### src/rtl/mdio_pkg.sv
// -----------------------------------------------------------------------------
// mdio_pkg
//   Shared types and constants for the clause-22 MDIO master.
//   - state_t      : frame sequencer states
//   - MDIO_ST/OP_* : start-of-frame and opcode field values
//   - *_BITS       : per-field bit counts of the serial frame
// -----------------------------------------------------------------------------
package mdio_pkg;

   typedef enum logic [2:0] {
      IDLE,
      PRE,
      HDR,
      TA,
      DATA,
      DONE
   } state_t;

   localparam logic [1:0] MDIO_ST    = 2'b01;
   localparam logic [1:0] MDIO_OP_WR = 2'b01;
   localparam logic [1:0] MDIO_OP_RD = 2'b10;

   localparam int HDR_BITS  = 14;
   localparam int TA_BITS   = 2;
   localparam int DATA_BITS = 16;

endpackage

### src/rtl/mdio_clk_div.sv
// -----------------------------------------------------------------------------
// mdio_clk_div
//   MDC generator. A counter runs 0..C_CLK_DIV-1 while 'run' is high; each
//   terminal count toggles mdc. rise_tick/fall_tick are one-clk strobes that
//   are high in the cycle whose closing clk edge makes mdc rise/fall, so the
//   owner can act on exactly the same edge as the pin changes.
//   Ports:
//     clk, rst_n   : clock, asynchronous active-low reset
//     run          : frame in progress; when low mdc is parked at 0
//     restart      : reload the counter (frame accept)
//     mdc          : management clock output
//     rise_tick    : mdc 0->1 on the coming edge
//     fall_tick    : mdc 1->0 on the coming edge
// -----------------------------------------------------------------------------
module mdio_clk_div #(
   parameter int C_CLK_DIV = 50
) (
   input  logic clk,
   input  logic rst_n,
   input  logic run,
   input  logic restart,
   output logic mdc,
   output logic rise_tick,
   output logic fall_tick
);

   localparam int            CW = (C_CLK_DIV > 1) ? $clog2(C_CLK_DIV) : 1;
   localparam logic [CW-1:0] TC = CW'(C_CLK_DIV - 1);

   logic [CW-1:0] cnt;
   logic          tc;

   assign tc        = run && !restart && (cnt == TC);
   assign rise_tick = tc && !mdc;
   assign fall_tick = tc && mdc;

   // NOTE: flops use non-blocking assignments so every register samples pre-edge values.
   always_ff @(posedge clk or negedge rst_n) begin
      if (!rst_n) begin
         cnt <= '0;
         mdc <= 1'b0;
      end else if (restart || !run) begin
         cnt <= '0;
         mdc <= 1'b0;
      end else if (tc) begin
         cnt <= '0;
         mdc <= ~mdc;
      end else begin
         cnt <= cnt + CW'(1);
      end
   end

endmodule

### src/rtl/mdio_master.sv
// -----------------------------------------------------------------------------
// mdio_master
//   Clause-22 MDIO management master. One accepted request produces one frame:
//   preamble (C_PREAMBLE_LEN ones), ST, OP, PHYAD, REGAD, TA, DATA. Bits change
//   on MDC falling edges; read data is sampled on MDC rising edges.
//   Optional build macro: MDIO_INPUT_SYNC_EN -- adds a 2-flop synchronizer on
//   mdio_i and moves the sample point 2 clks after the MDC rise (C_CLK_DIV>=3).
//   Ports:
//     clk, rst_n            : clock, asynchronous active-low reset
//     req_valid/req_ready   : request handshake; ready only in IDLE
//     req_write             : 1 = write, 0 = read
//     req_phy, req_reg      : PHY / register address
//     req_data              : write data (ignored on reads)
//     rsp_valid             : one-clk pulse at frame end
//     rsp_data              : last read data, held until the next read ends
//     mdc                   : management clock
//     mdio_o, mdio_t, mdio_i: pad output, tristate (1 = high-Z), pad input
// -----------------------------------------------------------------------------
module mdio_master
   import mdio_pkg::*;
#(
   parameter int C_CLK_DIV      = 50,
   parameter int C_PREAMBLE_LEN = 32
) (
   input  logic        clk,
   input  logic        rst_n,
   input  logic        req_valid,
   output logic        req_ready,
   input  logic        req_write,
   input  logic [4:0]  req_phy,
   input  logic [4:0]  req_reg,
   input  logic [15:0] req_data,
   output logic        rsp_valid,
   output logic [15:0] rsp_data,
   output logic        mdc,
   output logic        mdio_o,
   output logic        mdio_t,
   input  logic        mdio_i
);

   localparam logic [4:0] PRE_LAST  = (C_PREAMBLE_LEN > 0) ? 5'(C_PREAMBLE_LEN - 1) : 5'd0;
   localparam logic [4:0] HDR_LAST  = 5'(HDR_BITS - 1);
   localparam logic [4:0] TA_LAST   = 5'(TA_BITS - 1);
   localparam logic [4:0] DATA_LAST = 5'(DATA_BITS - 1);

   state_t      state, state_nxt;
   logic [4:0]  bit_cnt, bit_nxt;      // remaining bits in the current field, minus one
   logic [31:0] tx_shift, tx_nxt;      // ST..DATA, current bit at [31]
   logic [15:0] rx_shift, rx_nxt;
   logic        is_read, rd_nxt;
   logic        mdio_o_nxt, mdio_t_nxt, rsp_valid_nxt;
   logic [15:0] rsp_data_nxt;
   logic        accept, run;
   logic        rise_tick, fall_tick;
   logic        sample_tick, sample_bit;

   assign req_ready = (state == IDLE);
   assign accept    = req_valid && req_ready;
   assign run       = (state == PRE) || (state == HDR) || (state == TA) || (state == DATA);

   mdio_clk_div #(
      .C_CLK_DIV (C_CLK_DIV)
   ) u_clk_div (
      .clk       (clk),
      .rst_n     (rst_n),
      .run       (run),
      .restart   (accept),
      .mdc       (mdc),
      .rise_tick (rise_tick),
      .fall_tick (fall_tick)
   );

`ifdef MDIO_INPUT_SYNC_EN
   // Synchronize the pad input; the rise strobe is delayed by the same two
   // clks so the sample lands on the bit that was on the pin at the rise.
   logic [1:0] sync_q;
   logic [1:0] rise_dly;

   always_ff @(posedge clk or negedge rst_n) begin
      if (!rst_n) begin
         sync_q   <= 2'b11;
         rise_dly <= 2'b00;
      end else begin
         sync_q   <= {sync_q[0], mdio_i};
         rise_dly <= {rise_dly[0], rise_tick};
      end
   end

   assign sample_tick = rise_dly[1];
   assign sample_bit  = sync_q[1];
`else
   assign sample_tick = rise_tick;
   assign sample_bit  = mdio_i;
`endif

   always_comb begin
      // NOTE: every next value starts from its hold value, so no path can infer a latch.
      state_nxt     = state;
      bit_nxt       = bit_cnt;
      tx_nxt        = tx_shift;
      rx_nxt        = rx_shift;
      rd_nxt        = is_read;
      mdio_o_nxt    = mdio_o;
      mdio_t_nxt    = mdio_t;
      rsp_valid_nxt = 1'b0;
      rsp_data_nxt  = rsp_data;

      if (sample_tick && (state == DATA) && is_read)
         rx_nxt = {rx_shift[14:0], sample_bit};

      case (state)
         IDLE: begin
            if (req_valid) begin
               rd_nxt     = !req_write;
               // Reads park the pad-output bits at 1; the pad is released anyway.
               tx_nxt     = {MDIO_ST, (req_write ? MDIO_OP_WR : MDIO_OP_RD), req_phy, req_reg,
                             (req_write ? {2'b10, req_data} : {2'b11, 16'hFFFF})};
               mdio_t_nxt = 1'b0;
               if (C_PREAMBLE_LEN > 0) begin
                  state_nxt  = PRE;
                  bit_nxt    = PRE_LAST;
                  mdio_o_nxt = 1'b1;
               end else begin
                  state_nxt  = HDR;
                  bit_nxt    = HDR_LAST;
                  mdio_o_nxt = MDIO_ST[1];
               end
            end
         end

         PRE: begin
            if (fall_tick) begin
               bit_nxt = bit_cnt - 5'd1;
               if (bit_cnt == 5'd0) begin
                  // Header starts with tx_shift[31]; nothing has been shifted yet.
                  state_nxt  = HDR;
                  bit_nxt    = HDR_LAST;
                  mdio_o_nxt = tx_shift[31];
               end
            end
         end

         HDR, TA, DATA: begin
            if (fall_tick) begin
               tx_nxt     = {tx_shift[30:0], 1'b1};
               mdio_o_nxt = tx_shift[30];
               bit_nxt    = bit_cnt - 5'd1;
               if (bit_cnt == 5'd0) begin
                  if (state == HDR) begin
                     state_nxt  = TA;
                     bit_nxt    = TA_LAST;
                     mdio_t_nxt = is_read;
                  end else if (state == TA) begin
                     state_nxt = DATA;
                     bit_nxt   = DATA_LAST;
                  end else begin
                     state_nxt     = DONE;
                     mdio_t_nxt    = 1'b1;
                     mdio_o_nxt    = 1'b1;
                     rsp_valid_nxt = 1'b1;
                     if (is_read)
                        rsp_data_nxt = rx_shift;
                  end
               end
            end
         end

         DONE: state_nxt = IDLE;

         default: state_nxt = IDLE;
      endcase
   end

   always_ff @(posedge clk or negedge rst_n) begin
      if (!rst_n) begin
         state     <= IDLE;
         bit_cnt   <= 5'd0;
         tx_shift  <= '0;
         rx_shift  <= '0;
         is_read   <= 1'b0;
         mdio_o    <= 1'b1;
         mdio_t    <= 1'b1;
         rsp_valid <= 1'b0;
         rsp_data  <= '0;
      end else begin
         state     <= state_nxt;
         bit_cnt   <= bit_nxt;
         tx_shift  <= tx_nxt;
         rx_shift  <= rx_nxt;
         is_read   <= rd_nxt;
         mdio_o    <= mdio_o_nxt;
         mdio_t    <= mdio_t_nxt;
         rsp_valid <= rsp_valid_nxt;
         rsp_data  <= rsp_data_nxt;
      end
   end

endmodule
### config.mk
export PLATFORM = asap7
export DESIGN_NAME = mdio_master
export DESIGN_NICKNAME = d
export VERILOG_FILES = /design/src/rtl/mdio_pkg.sv /design/src/rtl/mdio_clk_div.sv /design/src/rtl/mdio_master.sv
export SDC_FILE = /design/constraint.sdc
export NUM_CORES = 1
export LEC_CHECK = 0
export BUFFER_PORTS_ARGS = -buffer_cell BUFx3_ASAP7_75t_R
export CELL_PAD_IN_SITES_DETAIL_PLACEMENT = 1
export CELL_PAD_IN_SITES_GLOBAL_PLACEMENT = 1
export CORE_ASPECT_RATIO = 1.4
export CORE_MARGIN = 1.5
export CORE_UTILIZATION = 48
export CORNER = TC
export DETAILED_ROUTE_END_ITERATION = 10
export PLACE_DENSITY = 0.93
export SLEW_MARGIN = 0
export SYNTH_ARGS = -nofsm -noshare
export SYNTH_HDL_FRONTEND = slang
export SYNTH_SLANG_ARGS = --single-unit
### constraint.sdc
# times in ps, capacitances in fF
create_clock -name clk -period 411 [get_ports clk]
set_input_delay 20.55 -clock clk [delete_from_list [all_inputs] [get_ports clk]]
set_output_delay 20.55 -clock clk [all_outputs]
set_load 2 [all_outputs]
=== Word-level counts from Yosys, hierarchy flattened ===
Index checks and enable logic that the tools add are counted.
Widths: inputs -> output; s select.

* Output and inout port bits: 21
* Input bits: 31
* Logic and storage cells: 99
* Register bits: 83

* Reduce and logical (&&, ||, !) cells: 28
* Multiplexer cells: 44
* Bitwise operators: 3
* Add/subtract/negate cells: 2
* Equality and inequality tests: 11

{| class="wikitable"
|+ Operators by type and width
! kind !! count
|-
| $mux 32 || 2
|-
| $pmux 32 s2 || 1
|-
| $mux 5 || 7
|-
| $mux 1 || 20
|-
| $mux 3 || 6
|-
| $mux 17 || 1
|-
| $pmux 5 s3 || 1
|-
| $reduce_and 5->1 || 3
|-
| $mux 6 || 2
|-
| $pmux 3 s3 || 1
|-
| $ne 2x2->1 const B || 4
|-
| $logic_and 1x1->1 || 7
|-
| $add 6x1->6 const B || 1
|-
| $eq 3x2->1 const B || 2
|-
| $eq 6x6->1 const B || 1
|-
| $reduce_and 6->1 || 1
|-
| $logic_not 5->1 || 1
|-
| $sub 5x1->5 const B || 1
|-
| $logic_not 1->1 || 4
|-
| $logic_or 1x1->1 || 4
|-
| $reduce_and 4->1 || 1
|-
| $reduce_bool 2->1 || 2
|-
| $eq 3x1->1 const B || 1
|-
| $eq 3x3->1 const B || 1
|-
| other kinds (11) || 13
|}

=== Logic depth before layout (Yosys ltp) ===
Gate-level depths: netlist (run 1).

* Depth after elaboration: 9
* Mapped depth: 8
* Mapped depth without buffers: 5

=== Cells and area by module ===
A second synthesis (run 1) with hierarchy kept.

* Cells, all modules: 460
* Area, all modules: 64.954 um2

{| class="wikitable"
|+ Modules (own cells, without submodules)
! module !! seq. area each (um2) !! times used !! cells each !! area an instance (um2)
|-
| mdio_master || 28.810 || 1 || 419 || 59.151
|-
| mdio_clk_div || 2.654 || 1 || 41 || 5.803
|}

=== Worst setup path after synthesis (run 1) ===
No wires, ideal clock.

* Kind: reg2reg
* From: register u_clk_div.cnt[4]
* To: register tx_shift[10]
* Path buffers: 2
* Slack: 111.1 ps
* Setup time: 26.7 ps
* Data arrival time: 273.2 ps
* Clock period less this slack: 299.9 ps
* Stages on the path, launching flop included: 8
* Data required time: 384.3 ps
* Path through: DFFASRHQNx1 -> BUFx6f -> OR3x1 -> OR4x1 -> OA21x2 -> BUFx3 -> AO221x1 -> OAI21x1

* Longest elaborated chain between the ends: 5

{| class="wikitable"
|+ RTL lines
! item !! line !! text
|-
| start, declared || mdio_clk_div.sv:30 || <nowiki>logic [CW-1:0] cnt;</nowiki>
|-
| start signal, assigned || mdio_clk_div.sv:49 || <nowiki>cnt <= cnt + CW'(1);</nowiki>
|-
| $eq 6x6->1 || mdio_clk_div.sv:33 || <nowiki>assign tc = run && !restart && (cnt == TC);</nowiki>
|-
| $logic_and 1x1->1 || mdio_clk_div.sv:33 ||
|-
| $logic_and 1x1->1 || mdio_clk_div.sv:35 || <nowiki>assign fall_tick = tc && mdc;</nowiki>
|-
| $ne 2x2->1 (no source line) || n/a ||
|-
| $reduce_and 3->1 (no source line) || n/a ||
|-
| end signal, assigned || mdio_master.sv:188 || <nowiki>tx_shift <= tx_nxt;</nowiki>
|-
| end, declared || mdio_master.sv:48 || <nowiki>logic [31:0] tx_shift, tx_nxt;</nowiki>
|}

No other way between the ends.
A chain may end at the register's enable or synchronous reset.

=== Worst setup path in the final report (run 1) ===
* From: register state[0]
* To: register tx_shift[23]

* Longest elaborated chain between the ends: 9
* Elaborated cells on any way between the ends: 19
* Those cells by class: eq/ne (6); mux (1); reduce/logical (12)

{| class="wikitable"
|+ RTL lines
! item !! line !! text
|-
| start, declared || mdio_master.sv:46 || <nowiki>state_t state, state_nxt;</nowiki>
|-
| start signal, assigned || mdio_master.sv:186 || <nowiki>state <= state_nxt;</nowiki>
|-
| $eq 3x1->1 or $eq 3x2->1 (tied branches) || mdio_master.sv:59, mdio_master.sv:111 ||
|-
| $logic_or 1x1->1 (3 in series) || mdio_master.sv:59 || <nowiki>assign run = (state == PRE) || (state == HDR) || (state == TA) || (state == DATA);</nowiki>
|-
| $logic_and 1x1->1 (2 in series) || mdio_clk_div.sv:33 ||
|-
| $logic_and 1x1->1 || mdio_clk_div.sv:35 ||
|-
| $ne 2x2->1 (no source line) || n/a ||
|-
| $reduce_and 3->1 (no source line) || n/a ||
|}

Several ways; a longest one is shown, not always the timed one.

==> impl_metrics.prom, run 1 <==
# TYPE chip_impl_metric gauge
chip_impl_metric{name="io_buffers",unit=""} 51
chip_impl_metric{name="finalNetCount",unit=""} 585
chip_impl_metric{name="maxSlewViolCount",unit=""} 0
chip_impl_metric{name="die-width",unit="um"} 12.8
chip_impl_metric{name="start_util",unit=""} 0.487
chip_impl_metric{name="vdd.ir_drop.worst",unit="mV"} 1.43
chip_impl_info{name="worst_path_dominant_cell_family",value="compound AO/OA/AOI/OAI gates"} 1
chip_impl_metric{name="setup_viol_count_final",unit=""} 0
chip_impl_info{name="synth.top_cells.by_count",value="83 x DFFASRHQNx1, 60 x INVx1, 33 x OA21x2, 29 x AO221x1, 29 x NAND2x1"} 1
chip_impl_metric{name="route.detailed.vias_per_inst",unit=""} 6.54
chip_impl_info{name="clockRootBuffer",value="BUFx4"} 1
chip_impl_metric{name="length_of_the_first_detailed_routing_pass_in_iterations",unit=""} 4
chip_impl_info{name="synthTopCellsByArea",value="DFFASRHQNx1 49%, AO221x1 6.6%, OA21x2 5.3%"} 1
chip_impl_metric{name="cpPeakStageDelay",unit="ps"} 100
chip_impl_metric{name="dp.cells",unit=""} 637
chip_impl_metric{name="detail_route.iter0.violations",unit=""} 161
chip_impl_info{name="outcome",value="complete, no violations"} 1
chip_impl_metric{name="timing.max_cap.violations",unit=""} 0
chip_impl_metric{name="post-cts-setup-buffers",unit=""} 0
chip_impl_metric{name="achievable-frequency",unit="MHz"} 2860
chip_impl_info{name="critPathMostFrequentCell",value="OA21x2"} 1
chip_impl_metric{name="p_per_area",unit="mW/mm2"} 4120
chip_impl_metric{name="hold_viol_final",unit=""} 0
chip_impl_metric{name="cp.arrival",unit="ps"} 397
chip_impl_metric{name="num_rows",unit=""} 50
chip_impl_metric{name="synth.ff_latch_count",unit=""} 83
chip_impl_info{name="worstPathCellList",value="NAND2x1 > OR2x2 > OA21x2 > BUFx3 > AO221x1 > OA21x2"} 1
chip_impl_metric{name="finish.utilization",unit=""} 0.567
chip_impl_info{name="critPathLaunchType",value="register"} 1
chip_impl_metric{name="synth-async-reset-ratio",unit=""} 1.00
chip_impl_metric{name="seq_area_frac_synth",unit=""} 0.492
chip_impl_metric{name="final.hold.worst_slack",unit="ps"} 3.90
chip_impl_info{name="synth_top_flop_cell",value="DFFASRHQNx1"} 1
chip_impl_metric{name="synth_cell_type_count",unit=""} 28
chip_impl_info{name="hold_path.class",value="in2reg"} 1
chip_impl_metric{name="wirelength",unit="mm"} 1.23
chip_impl_metric{name="grt_pass1_vias",unit=""} 4206
chip_impl_metric{name="htree_levels",unit=""} 3
chip_impl_metric{name="number_of_buffers_created_by_cts",unit=""} 9
chip_impl_metric{name="skew",unit="ps"} 4.46
chip_impl_metric{name="drt_drc_violations_left",unit=""} 0
chip_impl_info{name="cp-end-kind",value="register"} 1
chip_impl_metric{name="place.gp.congestion",unit=""} 0.553
chip_impl_metric{name="insertion_delay",unit="ps"} 63
chip_impl_metric{name="yosysTopAreaCellShare",unit=""} 0.492
chip_impl_metric{name="dpl_wire_length",unit="um"} 924
chip_impl_metric{name="power_leakage",unit="uW"} 0.0624
chip_impl_metric{name="grt_max_degree",unit=""} 62
chip_impl_metric{name="design.die.area",unit="um2"} 212
chip_impl_metric{name="wire_per_inst",unit="um"} 1.88
chip_impl_metric{name="critical_path.n_buffers_inverters",unit=""} 1
chip_impl_metric{name="netlist_area_before_placement",unit="um2"} 63.9
chip_impl_metric{name="areaGrowthSynthToFinish",unit="%"} 16.5
chip_impl_metric{name="die_y",unit="um"} 16.7
chip_impl_metric{name="layout_min_cycle_time",unit="ps"} 350
chip_impl_metric{name="grt.overflow.total",unit=""} 0
chip_impl_metric{name="postSynthAreaPerCell",unit="um2"} 0.149
chip_impl_metric{name="clock-sinks",unit=""} 83
chip_impl_info{name="synthDominantAreaCellType",value="DFFASRHQNx1"} 1
chip_impl_metric{name="io-pin-count",unit=""} 52
chip_impl_metric{name="grt_first_pass_wirelength",unit="mm"} 2.05
chip_impl_metric{name="crit_required",unit="ps"} 457
chip_impl_metric{name="design.core.area",unit="um2"} 131
chip_impl_info{name="criticalPathCategory",value="reg2reg"} 1
chip_impl_metric{name="drive_gt1_frac",unit=""} 0.261
chip_impl_info{name="yosysMostFrequentCell",value="DFFASRHQNx1"} 1
chip_impl_metric{name="yosys_warnings",unit=""} 1
chip_impl_info{name="setup_repair_after_global_routing_missed_its_margin",value="no"} 1
chip_impl_metric{name="diodes",unit=""} 0
chip_impl_metric{name="slew_headroom",unit=""} 0.371
chip_impl_metric{name="vias",unit=""} 4291
chip_impl_metric{name="clk_path_buf_depth",unit=""} 2
chip_impl_metric{name="worstMarginPinSlew",unit="ps"} 201
chip_impl_info{name="tritoncts",value="built"} 1
chip_impl_metric{name="cells_after_synthesis",unit=""} 428
chip_impl_metric{name="grtUsageTotal",unit=""} 0.0718
chip_impl_info{name="crit_slowest_cell",value="DFFASRHQNx1"} 1
chip_impl_metric{name="fin_crit_sh",unit=""} 0.852
chip_impl_metric{name="worst-path-max-fanout",unit=""} 31
chip_impl_metric{name="drtAntennaViolNets",unit=""} 0
chip_impl_metric{name="clkSlewWorstSetupHoldPaths",unit="ps"} 24
chip_impl_metric{name="fin_setup_tns",unit="ps"} 0
chip_impl_metric{name="instances_no_fill",unit=""} 656
metal layers:
metal,routed length (um),track usage,share of wire
M7,0,0,0
M2,410,0.148,0.33
M6,0,0,0
M3,694,0.161,0.56
M4,100,0.0206,0.081
M5,25,0.0172,0.020
worst paths after layout:
kind                                   start               end  slack [ps]  cells past startpoint
worst max-delay path                state[0]      tx_shift[23]          61                      6
worst min-delay path              req_reg[4]      tx_shift[22]           4                      4
worst max register to register      state[0]      tx_shift[23]          61                      6
worst min register to register  tx_shift[16]      tx_shift[16]          56                      1
max in group asynchronous              rst_n  u_clk_div.cnt[4]         285                      4
min in group asynchronous              rst_n       rsp_data[2]          10                      3
cell type report:
type / instances / area, um2
Clock buffer: 13 / 1.31
Multi-Input combinational cell: 251 / 26.7
Sequential cell: 83 / 31.5
Tap cell: 100 / 2.92
Tie cell: 83 / 3.63
Fill cell: 914 / 56.8
Timing Repair Buffer: 66 / 5.74
Inverter: 60 / 2.62
through the flow:
stage | total power, uW | worst slack, ps | cell area [um2]
final | 306 | 60.8 | 74.4
after global routing | 318 | 51.4 | 74.4
after CTS | 309 | 65.3 | 74.4
after detailed placement | 185 | 67.5 | 72.7
after global placement | 184 | 73.9 | 72.7
after floorplan | 173 | 111 | 67.5
where the power goes:
| group | total [uW] | internal, uW | switching, uW |
|---|---|---|---|
| Clock | 125 | 54.7 | 70.7 |
| Combinational | 23.8 | 9.27 | 14.5 |
| Sequential | 157 | 157 | 0 |
| Total | 306 | 221 | 85.2 |
worst register-to-register path: cells and delay by family (launching register included):
family / cells / stage delay (ps)
buffers and inverters: 1 / 45
and+or+nand+nor: 2 / 85
AOI/OAI and AO/OA: 3 / 105
DFF: 1 / 100
layout by cell type (no fill, tap or decap), types with 4 or more instances in the layout:
cell type    count
AO221x1         29
BUFx4            9
DFFASRHQNx1     83
NAND2x1         29
INVx1           60
AO21x1          10
AND2x2          22
OR3x1            7
TIEHIx1         83
BUFx2            9
OR4x1            4
OR2x2            5
AOI21x1         22
OAI21x1         28
AND3x1          24
AND4x1          18
AOI22x1          4
NOR2x1           5
OA21x2          33
BUFx3           59
registers in the layout (all words and copies together), names as in the netlist:
register,cells
rsp_valid,1
rsp_data,16
rx_shift,16
mdio_t,1
u_clk_div.cnt,6
bit_cnt,5
state,3
u_clk_div.mdc,1
tx_shift,32
mdio_o,1
is_read,1
logic make-up after synthesis:
kind of cell / count (synthesis) / share of synthesized area
other: 1 / 0.000685
AOI/OAI and AO/OA: 129 / 0.238
DFF: 83 / 0.492
xor gates and xnor gates: 2 / 0.00502
buffers and inverters: 93 / 0.0883
and+or+nand+nor: 120 / 0.175
repair_timing:
item | 4_1_cts | 5_1_grt
gates resized for setup | 0 | 0
endpoints found under the hold margin | 62 | 1
hold buffers | 5 | 1
Note: power is estimated with default switching activity, not from simulation.
==> inputs of run 2 (changes only) <==
--- a/config.mk
+++ b/config.mk
@@ -5,10 +5,10 @@
 export SDC_FILE = /design/constraint.sdc
 export NUM_CORES = 1
 export LEC_CHECK = 0
+export ABC_AREA = 1
 export BUFFER_PORTS_ARGS = -buffer_cell BUFx3_ASAP7_75t_R
 export CELL_PAD_IN_SITES_DETAIL_PLACEMENT = 1
 export CELL_PAD_IN_SITES_GLOBAL_PLACEMENT = 1
-export CORE_ASPECT_RATIO = 1.4
 export CORE_MARGIN = 1.5
 export CORE_UTILIZATION = 48
 export CORNER = TC
==> run 2 against run 1 <==
The flow now finishes with violations (hold timing). Via count increased by 9.8%. Clock skew shrank 0.47 ps. Non-clock buffer count rose by 11. First-iteration DRC count down 55%. Sequential power shrank 14%. Area after synthesis grew 11%. Power down 2.5%. Global-route usage up 0.31 points. Utilization rose by 1.3 points. Sequential share of layout area decreased by 4.5 points. Wire length is 8.0% higher.
==> impl_metrics.prom, run 2 <==
# TYPE chip_impl_metric gauge
chip_impl_metric{name="areaGrowthSynthToFinish",unit="%"} 17.8
chip_impl_metric{name="crit_required",unit="ps"} 459
chip_impl_metric{name="wl_m4",unit="um"} 92
chip_impl_metric{name="largest_reg_flops",unit=""} 32
chip_impl_metric{name="worstMarginPinSlew",unit="ps"} 239
chip_impl_metric{name="cts.hold.buffers_added",unit=""} 17
chip_impl_metric{name="maxSlewViolCount",unit=""} 0
chip_impl_metric{name="clock-sinks",unit=""} 83
chip_impl_metric{name="synth.ff_latch_count",unit=""} 83
chip_impl_info{name="hold_path.class",value="in2async"} 1
chip_impl_metric{name="grtUsageTotal",unit=""} 0.0748
chip_impl_metric{name="drive_gt1_frac",unit=""} 0.210
chip_impl_metric{name="fillCellCount",unit=""} 1051
chip_impl_metric{name="final.hold.worst_slack",unit="ps"} -11.7
chip_impl_info{name="clockRootBuffer",value="BUFx4"} 1
chip_impl_metric{name="multi_input_gate_area_in_the_final_layout",unit="um2"} 33.4
chip_impl_metric{name="grt_pass1_vias",unit=""} 4832
chip_impl_metric{name="finish.utilization",unit=""} 0.580
chip_impl_metric{name="hold_viol_final",unit=""} 11
chip_impl_metric{name="io_buffers",unit=""} 51
chip_impl_metric{name="design_power_total",unit="uW"} 299
chip_impl_info{name="synthDominantAreaCellType",value="DFFASRHQNx1"} 1
chip_impl_info{name="synth_comb_area_leader",value="simple AND/OR/NAND/NOR gates"} 1
chip_impl_metric{name="design.core.area",unit="um2"} 144
chip_impl_metric{name="p_per_area",unit="mW/mm2"} 3580
chip_impl_metric{name="synth-async-reset-ratio",unit=""} 1.00
chip_impl_metric{name="die_y",unit="um"} 15.1
chip_impl_metric{name="wire_per_inst",unit="um"} 1.79
chip_impl_info{name="failed_checks",value="hold timing"} 1
chip_impl_metric{name="cts_resized",unit=""} 0
chip_impl_metric{name="wirelength",unit="mm"} 1.33
chip_impl_metric{name="parity_gate_share_of_the_synthesized_area_counting_xor_and_xnor_cells",unit=""} 0.00680
chip_impl_metric{name="grt.overflow.total",unit=""} 0
chip_impl_metric{name="synth_cell_type_count",unit=""} 26
chip_impl_info{name="critPathLaunchType",value="register"} 1
chip_impl_metric{name="achievable-frequency",unit="MHz"} 2750
chip_impl_metric{name="synth_fa_ha_area_frac",unit=""} 0
chip_impl_metric{name="power_leakage",unit="uW"} 0.0700
chip_impl_metric{name="share_of_the_synthesized_area_in_compound_gates_ao_oa_aoi_oai",unit=""} 0.230
chip_impl_metric{name="fin_crit_sh",unit=""} 0.885
chip_impl_metric{name="layout.area.seq",unit="um2"} 31.5
chip_impl_metric{name="clkSlewWorstSetupHoldPaths",unit="ps"} 28
chip_impl_info{name="synthTopCellsByArea",value="DFFASRHQNx1 44%, NOR2x1 8.8%, NOR3x1 6.8%"} 1
chip_impl_info{name="synth_top_flop_cell",value="DFFASRHQNx1"} 1
chip_impl_info{name="most_used_cells_in_the_layout_excluding_fill_and_tap_cells",value="83 x DFFASRHQNx1, 83 x TIEHIx1, 79 x INVx1, 71 x NOR2x1, 57 x BUFx3"} 1
chip_impl_metric{name="io-pin-count",unit=""} 52
chip_impl_info{name="outcome",value="finished with violations"} 1
chip_impl_info{name="cp-end-kind",value="register"} 1
chip_impl_info{name="synth.top_cells.by_count",value="83 x DFFASRHQNx1, 80 x INVx1, 71 x NOR2x1, 54 x AO21x1, 38 x OAI21x1"} 1
chip_impl_metric{name="yosys_warnings",unit=""} 1
chip_impl_metric{name="m3_length",unit="um"} 702
chip_impl_info{name="criticalPathCategory",value="reg2reg"} 1
chip_impl_metric{name="post-cts-setup-buffers",unit=""} 0
chip_impl_metric{name="dpl_wire_length",unit="um"} 954
chip_impl_metric{name="fin_setup_tns",unit="ps"} 0
chip_impl_metric{name="detail_route.iter0.violations",unit=""} 73
chip_impl_metric{name="slew_headroom",unit=""} 0.253
chip_impl_metric{name="diodes",unit=""} 0
chip_impl_metric{name="grt_max_degree",unit=""} 65
chip_impl_metric{name="worst-path-max-fanout",unit=""} 32
chip_impl_info{name="setup_repair_after_global_routing_missed_its_margin",value="no"} 1
chip_impl_metric{name="length_of_the_first_detailed_routing_pass_in_iterations",unit=""} 2
chip_impl_metric{name="vdd.ir_drop.worst",unit="mV"} 1.32
chip_impl_metric{name="start_util",unit=""} 0.493
chip_impl_metric{name="place.gp.congestion",unit=""} 0.531
chip_impl_metric{name="yosysTopAreaCellShare",unit=""} 0.444
chip_impl_metric{name="cp.arrival",unit="ps"} 412
chip_impl_metric{name="timing.max_cap.violations",unit=""} 0
chip_impl_metric{name="netlist_area_before_placement",unit="um2"} 70.8
chip_impl_info{name="max_flop_register",value="tx_shift"} 1
chip_impl_metric{name="wire_length_on_m2",unit="um"} 495
chip_impl_metric{name="synthSimpleGateAreaFrac",unit=""} 0.235
chip_impl_metric{name="finalNetCount",unit=""} 682
chip_impl_info{name="yosysMostFrequentCell",value="DFFASRHQNx1"} 1
chip_impl_metric{name="layout_min_cycle_time",unit="ps"} 364
chip_impl_metric{name="seq_area_frac_synth",unit=""} 0.444
chip_impl_metric{name="fin_ws",unit="ps"} 47.2
chip_impl_metric{name="number_of_buffers_created_by_cts",unit=""} 9
chip_impl_metric{name="drt_drc_violations_left",unit=""} 0
chip_impl_metric{name="grt_first_pass_wirelength",unit="mm"} 2.26
chip_impl_metric{name="pre_cts_slack",unit="ps"} 54.9
chip_impl_metric{name="cells_after_synthesis",unit=""} 507
chip_impl_info{name="tritoncts",value="built"} 1
chip_impl_metric{name="htree_levels",unit=""} 3
chip_impl_metric{name="design.die.area",unit="um2"} 229
chip_impl_metric{name="route.detailed.vias_per_inst",unit=""} 6.33
chip_impl_metric{name="vias",unit=""} 4713
chip_impl_metric{name="drtAntennaViolNets",unit=""} 0
chip_impl_metric{name="setup_viol_count_final",unit=""} 0
chip_impl_metric{name="die-width",unit="um"} 15.1
chip_impl_metric{name="postSynthAreaPerCell",unit="um2"} 0.140
chip_impl_info{name="largestRegisters",value="tx_shift (32), rsp_data (16), rx_shift (16)"} 1
chip_impl_metric{name="skew",unit="ps"} 3.99
chip_impl_metric{name="insertion_delay",unit="ps"} 65
chip_impl_metric{name="clk_path_buf_depth",unit=""} 2
chip_impl_metric{name="num_rows",unit=""} 44
[run 2: cell count changes after synthesis, moves of 15 or more]
cell / delta
NOR3x1: +30
AND4x1: -18
NOR2x1: +66
AOI21x1: +15
AND2x2: -16
INVx1: +20
AO21x1: +44
AO221x1: -29
[run 2: area by class of cell]
| class | instances | share of cell area |
|---|---|---|
| Multi-Input combinational cell | 313 | 0.401 |
| Sequential cell | 83 | 0.377 |
| Timing Repair Buffer | 77 | 0.0799 |
| Inverter | 84 | 0.0462 |
| Tie cell | 83 | 0.0436 |
| Tap cell | 88 | 0.0308 |
| Clock buffer | 10 | 0.0119 |
| Clock inverter | 6 | 0.00962 |
[run 2: layer usage]
| layer | global-route usage | up-vias | part of all wire |
|---|---|---|---|
| M2 | 0.155 | 2667 | 0.37 |
| M5 | 0.0236 | 0 | 0.029 |
| M3 | 0.162 | 192 | 0.53 |
| M7 | 0 | - | 0 |
| M1 | - | 1822 | - |
| M6 | 0 | 0 | 0 |
| M4 | 0.0216 | 32 | 0.069 |
[run 2: where the power goes]
group / internal, uW / total, uW / leakage (uW) / switching, uW
Combinational: 7.59 / 20.9 / 0.0559 / 13.3
Sequential: 135 / 135 / 0.0122 / 0
Clock: 50.8 / 143 / 0.00187 / 92.2
[run 2: cells by family after synthesis]
logic type                after synthesis
AOI/OAI and AO/OA                     155
xor gates and xnor gates                3
buffers and inverters                 110
DFF                                    83
other                                   1
and+or+nand+nor                       155
[run 2: worst max-delay path, cell delays in order, from the launching register on]
cell         delay (ps)
DFFASRHQNx1          94
NAND2x2              39
OAI21x1              23
NOR2x2               28
NOR3x2               32
AOI21x1              22
BUFx6f               41
NOR3x1               30
NOR2x1               15
[run 2: worst paths after layout]
| kind | slack, ps | end | cells after the start | start |
|---|---|---|---|---|
| max | 47 | tx_shift[1] | 8 | state[1] |
| min | -12 | u_clk_div.cnt[5] | 2 | rst_n |
| max reg2reg | 47 | tx_shift[1] | 8 | state[1] |
| min reg2reg | 52 | rsp_data[0] | 1 | rx_shift[0] |
| max in group asynchronous | 277 | rx_shift[14] | 3 | rst_n |
| min in group clk | 4 | tx_shift[0] | 4 | req_data[0] |
[run 2: per-stage QoR]
stage | area [um2] | cells
5_1_grt | 83.4 | 744
6_report | 83.4 | 744
3_5_place_dp | 80.3 | 711
2_1_floorplan | 74.4 | 589
3_3_place_gp | 80.3 | 711
4_1_cts | 83.4 | 744
==> inputs of run 3 (changes only) <==
--- a/config.mk
+++ b/config.mk
@@ -5,15 +5,16 @@
 export SDC_FILE = /design/constraint.sdc
 export NUM_CORES = 1
 export LEC_CHECK = 0
-export ABC_AREA = 1
 export BUFFER_PORTS_ARGS = -buffer_cell BUFx3_ASAP7_75t_R
 export CELL_PAD_IN_SITES_DETAIL_PLACEMENT = 1
 export CELL_PAD_IN_SITES_GLOBAL_PLACEMENT = 1
 export CORE_MARGIN = 1.5
-export CORE_UTILIZATION = 48
+export CORE_UTILIZATION = 50
 export CORNER = TC
+export CTS_BUF_LIST = BUFx4_ASAP7_75t_R
 export DETAILED_ROUTE_END_ITERATION = 10
-export PLACE_DENSITY = 0.93
+export PLACE_DENSITY = 0.95
+export SETUP_SLACK_MARGIN = 15.0
 export SLEW_MARGIN = 0
 export SYNTH_ARGS = -nofsm -noshare
 export SYNTH_HDL_FRONTEND = slang
==> run 3 against run 2 <==
The run now ends clean. Critical path depth shrank 2. Die area shrank 11%. Clock skew grew 1.4 ps. First-iteration DRC count grew 130%. Design area shrank 9.3%. Non-clock buffer count grew 1. Sequential share of layout area grew 3.8 points. Utilization grew 2.5 points. Clock power is essentially flat. Register-to-register slack gained 17 ps. Flip-flop and latch count is the same. Via count shrank 4.0%. Largest cell class is now registers. Largest power group is now registers.
==> impl_metrics.prom, run 3 (synthesis results as in run 1) <==
# TYPE chip_impl_metric gauge
chip_impl_info{name="outcome",value="complete, no violations"} 1
chip_impl_info{name="largestRegisters",value="tx_shift (32), rsp_data (16), rx_shift (16)"} 1
chip_impl_metric{name="die_y",unit="um"} 14.3
chip_impl_metric{name="crit_required",unit="ps"} 458
chip_impl_info{name="cp-end-kind",value="register"} 1
chip_impl_metric{name="detail_route.iter0.violations",unit=""} 171
chip_impl_metric{name="clk_path_buf_depth",unit=""} 2
chip_impl_metric{name="place.gp.congestion",unit=""} 0.578
chip_impl_metric{name="fin_ws",unit="ps"} 64.3
chip_impl_info{name="worstPathCellList",value="OR3x1 > OR4x1 > OR2x2 > BUFx3 > AO21x2 > AOI22x1"} 1
chip_impl_metric{name="htree_levels",unit=""} 3
chip_impl_metric{name="clock-sinks",unit=""} 83
chip_impl_metric{name="insertion_delay",unit="ps"} 67
chip_impl_metric{name="p_per_area",unit="mW/mm2"} 4340
chip_impl_info{name="crit_slowest_cell",value="DFFASRHQNx1"} 1
chip_impl_metric{name="grt_pass1_vias",unit=""} 4297
chip_impl_metric{name="layout_min_cycle_time",unit="ps"} 347
chip_impl_metric{name="pwr-share-comb",unit=""} 0.078
chip_impl_metric{name="skew",unit="ps"} 5.34
chip_impl_metric{name="switching_power",unit="uW"} 111
chip_impl_metric{name="worstMarginPinSlew",unit="ps"} 196
chip_impl_metric{name="post-cts-setup-buffers",unit=""} 0
chip_impl_metric{name="vdd.ir_drop.worst",unit="mV"} 3.47
chip_impl_metric{name="cpPeakStageDelay",unit="ps"} 89
chip_impl_info{name="tritoncts",value="built"} 1
chip_impl_metric{name="clkSlewWorstSetupHoldPaths",unit="ps"} 28
chip_impl_metric{name="dp.cells",unit=""} 622
chip_impl_metric{name="dpl_wire_length",unit="um"} 892
chip_impl_metric{name="number_of_buffers_created_by_cts",unit=""} 9
chip_impl_metric{name="drtAntennaViolNets",unit=""} 0
chip_impl_metric{name="power_frac_clock",unit=""} 0.446
chip_impl_metric{name="fin_crit_sh",unit=""} 0.844
chip_impl_metric{name="finish.utilization",unit=""} 0.605
chip_impl_metric{name="grt_first_pass_wirelength",unit="mm"} 2.14
chip_impl_metric{name="instances_no_fill",unit=""} 653
chip_impl_metric{name="wire_per_inst",unit="um"} 1.98
chip_impl_metric{name="design.core.area",unit="um2"} 125
chip_impl_info{name="critPathLaunchType",value="register"} 1
chip_impl_metric{name="largest_reg_flops",unit=""} 32
chip_impl_info{name="hold_path.class",value="in2async"} 1
chip_impl_metric{name="seq_power_share",unit=""} 0.477
chip_impl_info{name="max_flop_register",value="tx_shift"} 1
chip_impl_metric{name="grt_max_degree",unit=""} 65
chip_impl_info{name="setup_repair_after_global_routing_missed_its_margin",value="no"} 1
chip_impl_metric{name="diodes",unit=""} 0
chip_impl_metric{name="length_of_the_first_detailed_routing_pass_in_iterations",unit=""} 4
chip_impl_metric{name="drt_drc_violations_left",unit=""} 0
chip_impl_metric{name="design.die.area",unit="um2"} 205
chip_impl_metric{name="cp.arrival",unit="ps"} 393
chip_impl_metric{name="maxSlewViolCount",unit=""} 0
chip_impl_metric{name="critical_path.n_buffers_inverters",unit=""} 1
chip_impl_metric{name="start_util",unit=""} 0.511
chip_impl_metric{name="grt.overflow.total",unit=""} 0
chip_impl_metric{name="timing.max_cap.violations",unit=""} 0
chip_impl_info{name="criticalPathCategory",value="reg2reg"} 1
chip_impl_metric{name="power.share.switching",unit=""} 0.337
chip_impl_metric{name="die-width",unit="um"} 14.3
chip_impl_metric{name="drive_gt1_frac",unit=""} 0.280
chip_impl_metric{name="num_rows",unit=""} 41
chip_impl_metric{name="setup_viol_count_final",unit=""} 0
chip_impl_metric{name="fin_setup_tns",unit="ps"} 0
chip_impl_metric{name="p_int",unit="uW"} 218
chip_impl_metric{name="worst-path-max-fanout",unit=""} 32
chip_impl_metric{name="power_leakage",unit="uW"} 0.0643
chip_impl_metric{name="slew_headroom",unit=""} 0.386
chip_impl_metric{name="finalNetCount",unit=""} 597
chip_impl_metric{name="route.detailed.vias_per_inst",unit=""} 6.93
chip_impl_metric{name="cts_resized",unit=""} 0
chip_impl_metric{name="vias",unit=""} 4524
chip_impl_metric{name="areaGrowthSynthToFinish",unit="%"} 18.4
chip_impl_metric{name="hold_viol_final",unit=""} 0
chip_impl_metric{name="achievable-frequency",unit="MHz"} 2880
chip_impl_metric{name="wirelength",unit="mm"} 1.30
chip_impl_metric{name="io_buffers",unit=""} 51
chip_impl_info{name="worst_path_dominant_cell_family",value="simple AND/OR/NAND/NOR gates"} 1
chip_impl_metric{name="io-pin-count",unit=""} 52
chip_impl_info{name="most_used_cells_in_the_layout_excluding_fill_and_tap_cells",value="83 x DFFASRHQNx1, 83 x TIEHIx1, 61 x BUFx3, 60 x INVx1, 33 x OA21x2"} 1
chip_impl_metric{name="grtUsageTotal",unit=""} 0.0786
chip_impl_info{name="clockRootBuffer",value="BUFx4"} 1
chip_impl_metric{name="design_power_total",unit="uW"} 329
chip_impl_metric{name="pre_cts_slack",unit="ps"} 75.3
-- run 3: cell count changes in the layout (fill, tap and decap cells not counted), moves of 10 or more --
cell and change:
INVx1 -19, AND4x1 +18, NOR3x1 -30, NOR2x1 -66, OAI21x1 -10, AO221x1 +29, OA21x2 +10, AND3x1 +14
AO21x1 -44, AOI21x1 -15, AND2x2 +16
-- run 3: worst paths after layout --
path | start | endpoint | slack [ps] | cells after the start
min in group clk | req_data[0] | tx_shift[0] | 4 | 5
max in group asynchronous | rst_n | tx_shift[7] | 291 | 3
hold / removal | rst_n | u_clk_div.cnt[3] | 2 | 2
setup / recovery | u_clk_div.cnt[0] | mdio_t | 64 | 6
setup reg to reg | u_clk_div.cnt[0] | mdio_t | 64 | 6
hold reg to reg | tx_shift[6] | tx_shift[6] | 55 | 1
-- run 3: area by class of cell --
class / instances / area, um2
clock buffer: 9 / 0.919
timing repair buffer: 78 / 6.72
multi-input combinational: 251 / 26.7
tie: 83 / 3.63
fill: 875 / 49.3
clock inverter: 7 / 1.15
tap: 82 / 2.39
sequential: 83 / 31.5
inverter: 60 / 2.62
-- run 3: through the flow --
stage	area, um2	hold slack [ps]
floorplan	67.5	-6.12
global placement	72.5	55.8
detailed placement	72.5	56.5
CTS	75.6	0.00951
global route	75.6	0.462
finish	75.6	1.64
-- run 3: worst register-to-register path: cells and delay by family (launching register included) --
family,cells,stage delay (ps)
AND/OR/NAND/NOR,3,129
flip-flops,1,89
AO/OA/AOI/OAI,2,75
buffers and inverters,1,35
-- run 3: power groups by stage --
stage / registers, uW / clock network (uW) / logic [uW]
2_1_floorplan: 162 / 0 / 10.6
3_3_place_gp: 162 / 0 / 22.3
3_5_place_dp: 162 / 0 / 22.5
4_1_cts: 157 / 148 / 24.6
5_1_grt: 157 / 156 / 27.2
6_report: 157 / 146 / 25.5
-- run 3: timing repair --
| item | CTS | global route |
|---|---|---|
| hold buffers | 14 | 1 |
| hold endpoints to repair | 72 | 1 |
| setup endpoints to repair | 0 | 0 |
-- run 3: routing by layer --
| layer | wire length [um] | track usage | vias up |
|---|---|---|---|
| M7 | 0 | 0 | - |
| M6 | 0 | 0 | 0 |
| M5 | 27 | 0.0183 | 0 |
| M4 | 128 | 0.0266 | 38 |
| M3 | 681 | 0.166 | 296 |
| M2 | 458 | 0.171 | 2520 |
| M1 | - | - | 1670 |
